File: src/rtl/seq_divider_pkg.sv
// seq_divider_pkg
//   Shared definitions for the sequential restoring divider:
//   FSM state encoding, state width and the step-counter width helper.
package seq_divider_pkg;

  localparam int unsigned STATE_W = 2;

  typedef enum logic [STATE_W-1:0] {
    IDLE = 2'd0,
    CALC = 2'd1,
    DONE = 2'd2
  } state_t;

  // Bits needed to count 0..width inclusive.
  function automatic int unsigned cnt_width(input int unsigned width);
    return $clog2(width + 1);
  endfunction

endpackage

File: src/rtl/div_restore_step.sv
// div_restore_step
//   One combinational restoring-division step.
//   Ports:
//     i_r  [WIDTH:0]   partial remainder in
//     i_q  [WIDTH-1:0] quotient shift register in (dividend bits shift out of MSB)
//     i_d  [WIDTH-1:0] divisor
//     o_r  [WIDTH:0]   partial remainder out
//     o_q  [WIDTH-1:0] quotient shift register out (new quotient bit in LSB)
module div_restore_step #(
  parameter int unsigned WIDTH = 4
) (
  input  logic [WIDTH:0]   i_r,
  input  logic [WIDTH-1:0] i_q,
  input  logic [WIDTH-1:0] i_d,
  output logic [WIDTH:0]   o_r,
  output logic [WIDTH-1:0] o_q
);

  logic [WIDTH:0] w_shift;
  logic [WIDTH:0] w_trial;

  always_comb begin
    w_shift = {i_r[WIDTH-1:0], i_q[WIDTH-1]};
    w_trial = w_shift - {1'b0, i_d};
    // MSB of the trial difference is the borrow: set means divisor did not fit.
    if (!w_trial[WIDTH]) begin
      o_r = w_trial;
      o_q = {i_q[WIDTH-2:0], 1'b1};
    end else begin
      o_r = w_shift;
      o_q = {i_q[WIDTH-2:0], 1'b0};
    end
  end

endmodule

File: src/rtl/seq_divider.sv
// seq_divider
//   Sequential shift-subtract (restoring) unsigned divider with start/done
//   handshake. One quotient bit per clock; results held with done high.
//   Optional feature macro: DIV_ZERO_DETECT_EN (zero-divisor early-out and
//   div_by_zero flag; without it div_by_zero is tied low).
//   Ports:
//     clk          rising-edge clock
//     rst_n        asynchronous active-low reset
//     start        request, sampled in IDLE/DONE only
//     dividend_in  unsigned dividend, captured on accepted start
//     divisor_in   unsigned divisor, captured on accepted start
//     quotient     registered quotient, valid while done
//     remainder    registered remainder, valid while done
//     done         high in DONE state
//     busy         high in CALC state
//     div_by_zero  high with done when captured divisor was zero
module seq_divider
  import seq_divider_pkg::*;
#(
  parameter int unsigned WIDTH = 4
) (
  input  logic             clk,
  input  logic             rst_n,
  input  logic             start,
  input  logic [WIDTH-1:0] dividend_in,
  input  logic [WIDTH-1:0] divisor_in,
  output logic [WIDTH-1:0] quotient,
  output logic [WIDTH-1:0] remainder,
  output logic             done,
  output logic             busy,
  output logic             div_by_zero
);

  localparam int unsigned CNT_W = cnt_width(WIDTH);
  localparam logic [CNT_W-1:0] LAST_STEP = CNT_W'(WIDTH - 1);

  state_t             r_state;
  logic [WIDTH:0]     r_rem;
  logic [WIDTH-1:0]   r_q;
  logic [WIDTH-1:0]   r_div;
  logic [CNT_W-1:0]   r_cnt;
  logic [WIDTH-1:0]   r_quotient;
  logic [WIDTH-1:0]   r_remainder;

  logic [WIDTH:0]     w_rem_next;
  logic [WIDTH-1:0]   w_q_next;

  div_restore_step #(
    .WIDTH (WIDTH)
  ) u_step (
    .i_r (r_rem),
    .i_q (r_q),
    .i_d (r_div),
    .o_r (w_rem_next),
    .o_q (w_q_next)
  );

`ifdef DIV_ZERO_DETECT_EN
  logic r_dbz;
`endif

  always_ff @(posedge clk or negedge rst_n) begin
    if (!rst_n) begin
      r_state     <= IDLE;
      r_rem       <= '0;
      r_q         <= '0;
      r_div       <= '0;
      r_cnt       <= '0;
      r_quotient  <= '0;
      r_remainder <= '0;
`ifdef DIV_ZERO_DETECT_EN
      r_dbz       <= 1'b0;
`endif
    end else begin
      case (r_state)
        IDLE, DONE: begin
          if (start) begin
            r_q     <= dividend_in;
            r_div   <= divisor_in;
            r_rem   <= '0;
            r_cnt   <= '0;
            r_state <= CALC;
`ifdef DIV_ZERO_DETECT_EN
            r_dbz   <= 1'b0;
`endif
          end
        end
        CALC: begin
`ifdef DIV_ZERO_DETECT_EN
          // Zero divisor: r_q still holds the untouched dividend on the first
          // CALC edge, so the final answer is known without stepping.
          if (r_div == '0) begin
            r_quotient  <= '1;
            r_remainder <= r_q;
            r_dbz       <= 1'b1;
            r_state     <= DONE;
          end else begin
`else
          begin
`endif
            r_rem <= w_rem_next;
            r_q   <= w_q_next;
            r_cnt <= r_cnt + 1'b1;
            if (r_cnt == LAST_STEP) begin
              r_quotient  <= w_q_next;
              r_remainder <= w_rem_next[WIDTH-1:0];
              r_state     <= DONE;
            end
          end
        end
        default: r_state <= IDLE;
      endcase
    end
  end

  assign quotient  = r_quotient;
  assign remainder = r_remainder;
  assign done      = (r_state == DONE);
  assign busy      = (r_state == CALC);

`ifdef DIV_ZERO_DETECT_EN
  assign div_by_zero = r_dbz;
`else
  assign div_by_zero = 1'b0;
`endif

endmodule

File: config.mk
export PLATFORM = asap7
export DESIGN_NAME = seq_divider
export DESIGN_NICKNAME = d
export VERILOG_FILES = /design/src/rtl/seq_divider_pkg.sv /design/src/rtl/div_restore_step.sv /design/src/rtl/seq_divider.sv
export SDC_FILE = /design/constraint.sdc
export NUM_CORES = 1
export LEC_CHECK = 0
export BUFFER_PORTS_ARGS = -buffer_cell BUFx4_ASAP7_75t_R
export CAP_MARGIN = 20
export CORE_MARGIN = 0.5
export CORE_UTILIZATION = 45
export CORNER = BC
export CTS_CLUSTER_DIAMETER = 25
export CTS_CLUSTER_SIZE = 14
export DETAILED_ROUTE_END_ITERATION = 7
export GPL_TIMING_DRIVEN = 1
export MAX_ROUTING_LAYER = M5
export PLACE_DENSITY_LB_ADDON = 0.08
export SLEW_MARGIN = 20
export SYNTH_ARGS = -nofsm -noshare
export SYNTH_HDL_FRONTEND = slang
export SYNTH_SLANG_ARGS = --single-unit
File: constraint.sdc
# times in ps, capacitances in fF
create_clock -name clk -period 590 [get_ports clk]
set_clock_uncertainty 5 [all_clocks]
set_input_delay 0 -clock clk [delete_from_list [all_inputs] [get_ports clk]]
set_output_delay 0 -clock clk [all_outputs]
set_load 2 [all_outputs]
==> run_results.csv, run 1 <==
group,metric,value,unit
logic_synthesis,yosys-top-cells-count,"DFFASRHQNx1 (25), INVx1 (20), AO21x1 (14), NAND2x1 (14)",
sta,slew_violations,0,
finish,syn2layout_area_growth,28.3,%
sta,finalSetupTns,0,ps
floorplan,die_h,7.87,um
worst_hold_path,hp-class,"input pin to register",
routing,ant_nets,0,
setup_path,critPathLaunchType,"register",
logic_synthesis,netlist_area,21.2,um2
routing,wl_m2,131,um
logic_synthesis,yosys_warnings,1,
power_and_ir_drop,ir_drop,2.70,mV
placement,dp_hpwl,256,um
routing,detail_route.wl_per_cell,1.35,um
finish,nets,222,
setup_path,critPathMaxStageDelay,52,ps
grt,grt_use_total,10.4,%
finish,fillCellCount,240,
routing,viasPerCell,5.73,
logic_synthesis,synthDistinctLibCells,33,
setup_path,path_cells,"INVx1 > AND2x2 > FAx1 > FAx1 > XNOR2x2 > XNOR2x2 > AND3x1 > OA31x2",
sta,rsz0062_at_grt,"no",
floorplan,dieArea,61.9,um2
sta,post-route-period-util,41.3,%
logic_synthesis,synth_largest_area_cell,"DFFASRHQNx1",
placement,portBuffers,20,
setup_path,end_kind,"register",
floorplan,start_util,46.3,%
logic_synthesis,synth_comb_area_leader,"compound AO/OA/AOI/OAI gates",
power_and_ir_drop,total_power,464,uW
finish,diodes,0,
routing,drt_wl_total,349,um
setup_path,crit_fanout,3,
finish,drive_above_1_share,38.5,%
logic_synthesis,ys_ff_latch,25,
grt,grt_pass1_wl,607,um
power_and_ir_drop,p_leak,13.1,nW
placement,place.gp.congestion,0.535,
setup_path,crit_type,"register to register",
sta,final_hold_viol_count,0,
logic_synthesis,yosysSeqAreaShare,44.6,%
routing,drt-initial-drc-count,31,
cts,cts_tree,"built",
logic_synthesis,synth_flop_cell,"DFFASRHQNx1",
cts,cts-buffers-inserted,3,
cts,clk_pin_slew,32,ps
logic_synthesis,synthAdderAreaFrac,2.54,%
finish,instances_no_fill,258,
cts,cts-root-buf,"BUFx2",
sta,setup_viol,0,
setup_path,path_buf_inv,1,
floorplan,std_cell_rows,25,
cts,clk_latency,37,ps
grt,grt_pass1_vias,1455,
logic_synthesis,synth_compound_area_share,25.1,%
run,cap_violations,0,
setup_path,worstPathRequired,612,ps
routing,wl_m3,181,um
logic_synthesis,synthTopCellsByArea,"DFFASRHQNx1 (45%), AO21x1 (5.8%), NAND2x1 (5.8%)",
routing,drc_errors,0,
logic_synthesis,synthCells,145,
setup_path,slowest_stage,"DFFASRHQNx1",
cts,cts_buffer_depth,2,
grt,grt_max_degree,26,
floorplan,core-area,45.9,um2
cts,htreeDepth,1,
setup_path,cp_top_family,"flip-flops",
power_and_ir_drop,p_per_area,17000,nW/um2
sta,period_minus_slack,244,ps
placement,dp.cells,233,
finish,post-route-util,59.3,%
logic_synthesis,synth.top_cell.area_share,44.6,%
logic_synthesis,synth_xor_area_share,1.51,%
floorplan,io_pins,22,
grt,grt-ovfl-total,0,
routing,vias,1478,
setup_path,arrival,266,ps
floorplan,die_w,7.87,um
sta,worstMarginPinSlew,81.8,ps
logic_synthesis,synthArstFlopShare,100,%
logic_synthesis,synth_simple_gate_area_share,18.4,%
sta,slew_headroom,74.4,%
cts,cts_sinks,25,
routing,wl_m4,28,um
logic_synthesis,yosysMostFrequentCell,"DFFASRHQNx1",
logic_synthesis,syn_avg_cell_area,0.147,um2
status,status,"finished clean",
routing,first_pass_iters,2,
sta,fmax,4100,MHz
[path summary, 6_finish.rpt]
check | depth (start not counted) | startpoint | slack (ps) | end
min in group asynchronous | 4 | rst_n | 2 | quotient[1]
worst min-delay path | 5 | dividend_in[2] | 0.7 | r_q[2]
max in group asynchronous | 4 | rst_n | 556 | remainder[3]
worst min register to register | 1 | r_q[2] | 39 | r_q[3]
worst max register to register | 8 | r_div[0] | 346 | r_rem[3]
worst max-delay path | 8 | r_div[0] | 346 | r_rem[3]
[metrics by stage]
| step | cell area [um2] | worst slack, ps | hold WS (ps) |
|---|---|---|---|
| global placement | 25.3 | 353 | 3.64 |
| CTS | 27.3 | 346 | 0.440 |
| global route | 27.3 | 337 | 0.407 |
| floorplan | 22.3 | 357 | -21.9 |
| finish | 27.3 | 346 | 0.712 |
| detailed placement | 25.3 | 350 | 4.02 |
[state kept, by name (all words and copies together), names as in the netlist]
name and cells:
quotient 4, r_div 4, r_q 4, remainder 4, r_rem 4, r_cnt 3, r_state 2
[routing by layer]
| layer | part of all wire (%) | GRT usage [%] | up-vias |
|---|---|---|---|
| M1 | - | - | 575 |
| M2 | 38 | 17.9 | 810 |
| M3 | 52 | 17.5 | 78 |
| M4 | 8.0 | 1.40 | 15 |
| M5 | 2.3 | 2.06 | 0 |
| M6 | 0 | - | 0 |
| M7 | 0 | - | - |
[placed cells by master, fill, tap and decap left out, types with 2 or more instances in the layout]
cell / count
NAND2x1: 14
DFFASRHQNx1: 25
AOI21x1: 5
NOR2x1: 8
OA31x2: 2
AND3x1: 2
BUFx4: 20
INVx1: 20
TIEHIx1: 25
OA21x2: 5
AND2x2: 6
OR3x1: 3
OR4x1: 3
OAI21x1: 3
FAx1: 2
BUFx2: 24
AO21x1: 14
AO31x2: 4
OA211x2: 8
XNOR2x2: 2
[worst min-delay path, cell delays in order]
cell     delay (ps)
BUFx2            10
BUFx4            17
NAND2x1           8
OA211x2          17
AOI21x1           6
[cell type report]
class | instances | area (um2) | share of cell area, %
sequential | 25 | 9.48 | 34.8
inverter | 22 | 1.06 | 3.91
timing repair buffer | 41 | 3.57 | 13.1
tie | 26 | 1.14 | 4.17
multi-input combinational | 90 | 10.1 | 37.0
tap | 50 | 1.46 | 5.35
clock buffer | 4 | 0.452 | 1.66
[repair_timing]
action,in CTS,in global routing
setup buffers,0,0
hold buffers,21,0
endpoints found under the hold margin,36,0
gates resized for setup,0,0
endpoints found under the setup margin,0,0
[report_power, final]
group | total (mW) | switching [mW] | internal (mW)
registers | 0.148 | 0.0361 | 0.112
clock network | 0.0383 | 0.0198 | 0.0185
logic | 0.277 | 0.135 | 0.142
[logic make-up (layout without fill, tap and decap cells)]
logic type	after synthesis	after routing
compound gates	43	43
xor+xnor	2	2
fa+ha+maj	3	3
buf+inv	28	67
flops	25	25
other cells	2	26
simple gates	42	42
(Power assumes the default switching activity.)
==> run 2, diff against run 1 <==
ABC_AREA = 1   (was default)
clock period = 195 ps   (was 590 ps; I/O delays follow)
==> run 2 against run 1 <==
Against the previous run:
- utilization increased by 2.9 points
- area after synthesis increased by 1.7%
- synthesized cell count increased by 6.2%
- critical endpoint is now r_rem[1]
- worst hold slack improved by 1.6 ps
- sequential power increased to 2.6 times the previous value
- clock-buffer cell count decreased by 1
- the flow now finishes with violations (negative setup slack)
- sequential share of layout area decreased by 1.9 points
- first-iteration DRC count decreased by 58%
- final cell count increased by 10%
==> run_results.csv, run 2 <==
group,metric,value,unit
status,status,"finished with violations",
status,violations,"negative setup slack",
cts,clk_pin_slew,34,ps
logic_synthesis,synth_largest_area_cell,"DFFASRHQNx1",
setup_path,crit_type,"register to register",
sta,fmax,4630,MHz
logic_synthesis,yosysSeqAreaShare,43.9,%
grt,grt_pass1_vias,1493,
setup_path,critPathLaunch,"r_q[3]",
setup_path,r2r_cells,9,
sta,whs,2.28,ps
sta,post-route-period-util,111,%
floorplan,io_pins,22,
routing,drc_errors,0,
logic_synthesis,synth_flop_cell,"DFFASRHQNx1",
finish,nets,248,
setup_path,worstReg2RegStart,"r_q[3]",
cts,cts_resized,0,
setup_path,rrSetupSlack,-21,ps
setup_path,end_kind,"register",
setup_path,worstPathRequired,215,ps
sta,setup_viol,10,
finish,syn2layout_area_growth,33.4,%
cts,cts-buffers-inserted,3,
cts,post-cts-setup-buffers,0,
power_and_ir_drop,p_per_area,49200,nW/um2
setup_path,crit_fanout,5,
setup_path,worstSetupEndpoint,"r_rem[1]",
cts,clk_latency,38,ps
placement,portBuffers,20,
cts,cts_buffer_depth,2,
routing,vias,1535,
floorplan,die_w,7.93,um
finish,layout_common_cells,"BUFx2 (29), DFFASRHQNx1 (25), TIEHIx1 (25)",
routing,drt-initial-drc-count,13,
logic_synthesis,synthTopCellsByArea,"DFFASRHQNx1 (44%), OAI21x1 (7.0%), AO21x1 (6.9%)",
grt,grt_max_degree,26,
sta,rsz0062_at_grt,"yes",
logic_synthesis,synthCells,154,
cts,cts_sinks,25,
power_and_ir_drop,ir_drop,7.59,mV
setup_path,slowest_stage,"DFFASRHQNx1",
routing,detail_route.wl_per_cell,1.24,um
power_and_ir_drop,p_leak,13.8,nW
finish,drive_above_1_share,37.2,%
logic_synthesis,synthDistinctLibCells,28,
sta,period_minus_slack,216,ps
routing,viasPerCell,5.40,
finish,final_common_cell,"BUFx2",
logic_synthesis,yosys-top-cells-count,"DFFASRHQNx1 (25), INVx1 (22), AO21x1 (17)",
routing,drt_wl_total,353,um
logic_synthesis,synth.top_cell.area_share,43.9,%
placement,dp_hpwl,266,um
power_and_ir_drop,total_power,1.42,mW
setup_path,worst-path-stages,9,
setup_path,arrival,236,ps
grt,grt_use_total,10.6,%
placement,place.gp.congestion,0.507,
setup_path,critPathMaxStageDelay,48,ps
finish,diodes,0,
sta,slew_violations,0,
logic_synthesis,yosys_warnings,1,
sta,worstMarginPinSlew,81.9,ps
setup_path,path_buf_inv,1,
floorplan,start_util,46.7,%
grt,grt_pass1_wl,628,um
logic_synthesis,ys_ff_latch,25,
setup_path,reg2reg_to,"r_rem[1]",
setup_path,cp_top_family,"compound AO/OA/AOI/OAI gates",
sta,setup_slack,-21.0,ps
worst_hold_path,hp-class,"input pin to async pin",
run,cap_violations,0,
cts,cts-root-buf,"BUFx2",
setup_path,path_cells,"INVx1 > NOR2x1 > FAx1 > OAI21x1 > AOI21x1 > NAND2x2 > AOI21x1 > OAI21x1 > NAND2x2",
floorplan,std_cell_rows,25,
routing,ant_nets,0,
floorplan,die_h,7.93,um
cts,cts_tree,"built",
sta,final_hold_viol_count,0,
logic_synthesis,netlist_area,21.6,um2
logic_synthesis,synthArstFlopShare,100,%
cts,htreeDepth,1,
routing,first_pass_iters,3,
logic_synthesis,yosysMostFrequentCell,"DFFASRHQNx1",
placement,dp_slack,-18.0,ps
grt,grt-ovfl-total,0,
logic_synthesis,syn_avg_cell_area,0.140,um2
floorplan,dieArea,62.9,um2
sta,slew_headroom,74.4,%
floorplan,core-area,46.3,um2
setup_path,critPathLaunchType,"register",
==> run 2: worst min-delay path, stage by stage <==
cell   delay [ps]
BUFx2          10
BUFx2          11
BUFx4          16
BUFx2          38
==> run 2: how the worst min path moves through the flow <==
stage / slack [ps] / startpoint / to
finish: 2 / rst_n / remainder[3]
global route: 3 / rst_n / r_div[3]
CTS: 2 / rst_n / remainder[3]
detailed placement: 4 / rst_n / remainder[3]
global placement: 4 / rst_n / remainder[3]
floorplan: -22 / rst_n / quotient[0]
==> run 2: layout make-up <==
type | count | area [um2]
sequential | 25 | 9.48
fill | 255 | 17.5
tap | 50 | 1.46
inverter | 29 | 1.41
timing repair buffer | 56 | 4.81
clock inverter | 1 | 0.0875
multi-input combinational | 94 | 10.2
clock buffer | 3 | 0.219
tie | 26 | 1.14
==> run 2: logic make-up after synthesis <==
logic type / count (synthesis) / synth area share (%)
AO/OA/AOI/OAI: 45 / 22.2
AND/OR/NAND/NOR: 45 / 21.5
buffers and inverters: 33 / 8.70
flip-flops: 25 / 43.9
XOR/XNOR: 2 / 1.48
adder cells (fa/ha/maj): 2 / 1.89
other: 2 / 0.405
==> run 2: through the flow <==
stage                     utilization (%)  instance area (um2)  instances  setup TNS, ps
after global placement               57.5                 26.6        254           -125
after CTS                            62.3                 28.8        284           -188
final                                62.3                 28.8        284           -179
after detailed placement             57.5                 26.6        254           -161
after floorplan                         -                 22.7        178           -165
after global routing                 62.3                 28.8        284           -279
==> run 2: power breakdown <==
| part | switching, mW | leakage (nW) | internal [mW] |
|---|---|---|---|
| logic | 0.534 | 10.8 | 0.413 |
| registers | 0.0701 | 2.82 | 0.312 |
| clock network | 0.0639 | 0.196 | 0.0249 |
| total | 0.668 | 13.8 | 0.750 |
==> run 2: timing repair <==
action | 4_1_cts | 5_1_grt
setup endpoints to repair | 10 | 10
endpoints found under the hold margin | 34 | 0
pin swaps | 5 | 6
hold buffers | 26 | 0
==> run 2: per-layer routing <==
metal	vias to the layer above	GRT usage (%)	part of all wire, %	routed length, um
M1	614	-	-	-
M2	846	19.2	39	136
M3	62	16.8	52	182
M4	13	1.46	6.5	23
M5	0	2.04	2.5	9
M6	0	-	0	0
M7	-	-	0	0
==> run 3, diff against run 2 <==
CELL_PAD_IN_SITES_DETAIL_PLACEMENT = 0   (was default)
CELL_PAD_IN_SITES_GLOBAL_PLACEMENT = 1   (was default)
CORE_UTILIZATION = 42   (was 45)
==> run 3 against run 2 <==
Against the previous run:
- the run still ends with negative setup slack unresolved
- worst hold slack worse by 1.1 ps
- first-iteration DRC count rose by 77%
- worst setup slack lost 0.97 ps
- critical path depth unchanged
- clock-buffer cell count unchanged
- global-route usage is 0.81 points lower
- sequential cell count unchanged
- register-to-register slack is essentially flat
- largest cell class unchanged
==> run_results.csv, run 3 (same netlist as run 2, synthesis figures left out) <==
group,metric,value,unit
cts,cts-root-buf,"BUFx2",
run,cap_violations,0,
finish,stdcell_area,28.9,um2
cts,htreeDepth,1,
finish,instances_no_fill,286,
routing,wl_m2,145,um
sta,whs,1.20,ps
setup_path,arrival,237,ps
placement,place_area,26.7,um2
sta,finalSetupTns,-187,ps
floorplan,io_pins,22,
floorplan,core-area,50.0,um2
routing,vias,1540,
routing,drt-initial-drc-count,23,
finish,layout_common_cells,"BUFx2 (29), DFFASRHQNx1 (25), TIEHIx1 (25)",
cts,cts_sinks,25,
cts,cts-buffers-inserted,3,
setup_path,rrSetupSlack,-22,ps
power_and_ir_drop,ir_drop,7.64,mV
sta,final_hold_viol_count,0,
finish,diodes,0,
placement,portBuffers,20,
routing,detail_route.wl_per_cell,1.29,um
cts,clk_pin_slew,36,ps
sta,slew_violations,0,
finish,syn2layout_area_growth,33.7,%
routing,drc_errors,0,
setup_path,reg2reg_to,"r_rem[1]",
setup_path,crit_fanout,5,
routing,wl_m3,191,um
power_and_ir_drop,p_per_area,49200,nW/um2
setup_path,critPathLaunchType,"register",
setup_path,crit_type,"register to register",
grt,grt_pass1_vias,1587,
routing,ant_nets,0,
sta,period_minus_slack,217,ps
floorplan,die_h,8.17,um
placement,dp_hpwl,278,um
sta,setup_slack,-22.0,ps
sta,rsz0062_at_grt,"yes",
routing,wl_m4,21,um
sta,worstMarginPinSlew,82.1,ps
finish,drive_above_1_share,37.2,%
status,status,"finished with violations",
floorplan,die_w,8.17,um
floorplan,std_cell_rows,26,
sta,setup_viol,10,
grt,grt-ovfl-total,0,
status,violations,"negative setup slack",
setup_path,r2r_cells,9,
cts,cts_buffer_depth,2,
grt,grt_use_total,9.79,%
setup_path,worstReg2RegStart,"r_q[3]",
finish,nets,248,
sta,slew_headroom,74.4,%
floorplan,start_util,43.2,%
power_and_ir_drop,p_leak,13.8,nW
setup_path,worstPathRequired,215,ps
finish,final_common_cell,"BUFx2",
cts,clk_latency,39,ps
sta,post-route-period-util,111,%
worst_hold_path,hp-class,"input pin to async pin",
routing,viasPerCell,5.38,
sta,fmax,4610,MHz
placement,dp.cells,256,
placement,place.gp.congestion,0.523,
cts,cts_tree,"built",
grt,grt_pass1_wl,646,um
routing,drt_wl_total,369,um
grt,grt_max_degree,26,
routing,first_pass_iters,2,
setup_path,end_kind,"register",
power_and_ir_drop,total_power,1.42,mW
floorplan,dieArea,66.8,um2
==> run 3: timing repair <==
item / 4_1_cts / 5_1_grt
setup endpoints to repair: 10 / 10
pin swaps: 4 / 5
resized for setup: 0 / 0
setup buffers: 0 / 0
endpoints found under the hold margin: 35 / 0
hold buffers: 26 / 0
==> run 3: final cells by class <==
class	count	area, um2
Tap cell	52	1.52
Tie cell	26	1.14
Clock inverter	1	0.0875
Sequential cell	25	9.48
Inverter	29	1.41
Clock buffer	3	0.219
Timing Repair Buffer	56	4.81
Multi-Input combinational cell	94	10.2
Fill cell	300	21.2
==> run 3: metal layers <==
metal | share of wire [%] | global-route usage, %
M7 | 0 | -
M6 | 0 | -
M5 | 2.7 | 2.41
M4 | 5.7 | 1.43
M3 | 52 | 15.7
M2 | 39 | 17.0
==> run 3: where the power goes <==
group	switching [mW]	total [mW]	leakage (nW)	internal, mW
Sequential	0.0699	0.382	2.82	0.312
Combinational	0.533	0.946	10.8	0.412
Clock	0.0667	0.0917	0.196	0.0250
Total	0.670	1.42	13.8	0.750
==> run 3: stage by stage <==
stage	worst slack (ps)	utilization [%]
finish	-22.0	57.7
global route	-31.1	57.7
CTS	-22.3	57.7
detailed placement	-17.5	53.3
global placement	-14.7	53.3
floorplan	-18.9	-
==> run 3: critical path: stages (launching register included) <==
cell	delay, ps
DFFASRHQNx1	49
INVx1	12
NOR2x1	12
FAx1	30
OAI21x1	20
AOI21x1	21
NAND2x2	15
AOI21x1	16
OAI21x1	12
NAND2x2	9
==> run 3: worst max-delay path by stage <==
stage                      start           end  depth (start not counted)
after floorplan           r_q[3]  remainder[2]                          9
after global placement    r_q[3]  remainder[2]                          9
after detailed placement  r_q[3]  remainder[2]                          9
after CTS                 r_q[3]  remainder[2]                          9
after global routing      r_q[3]  remainder[2]                          9
final                     r_q[3]      r_rem[1]                          9
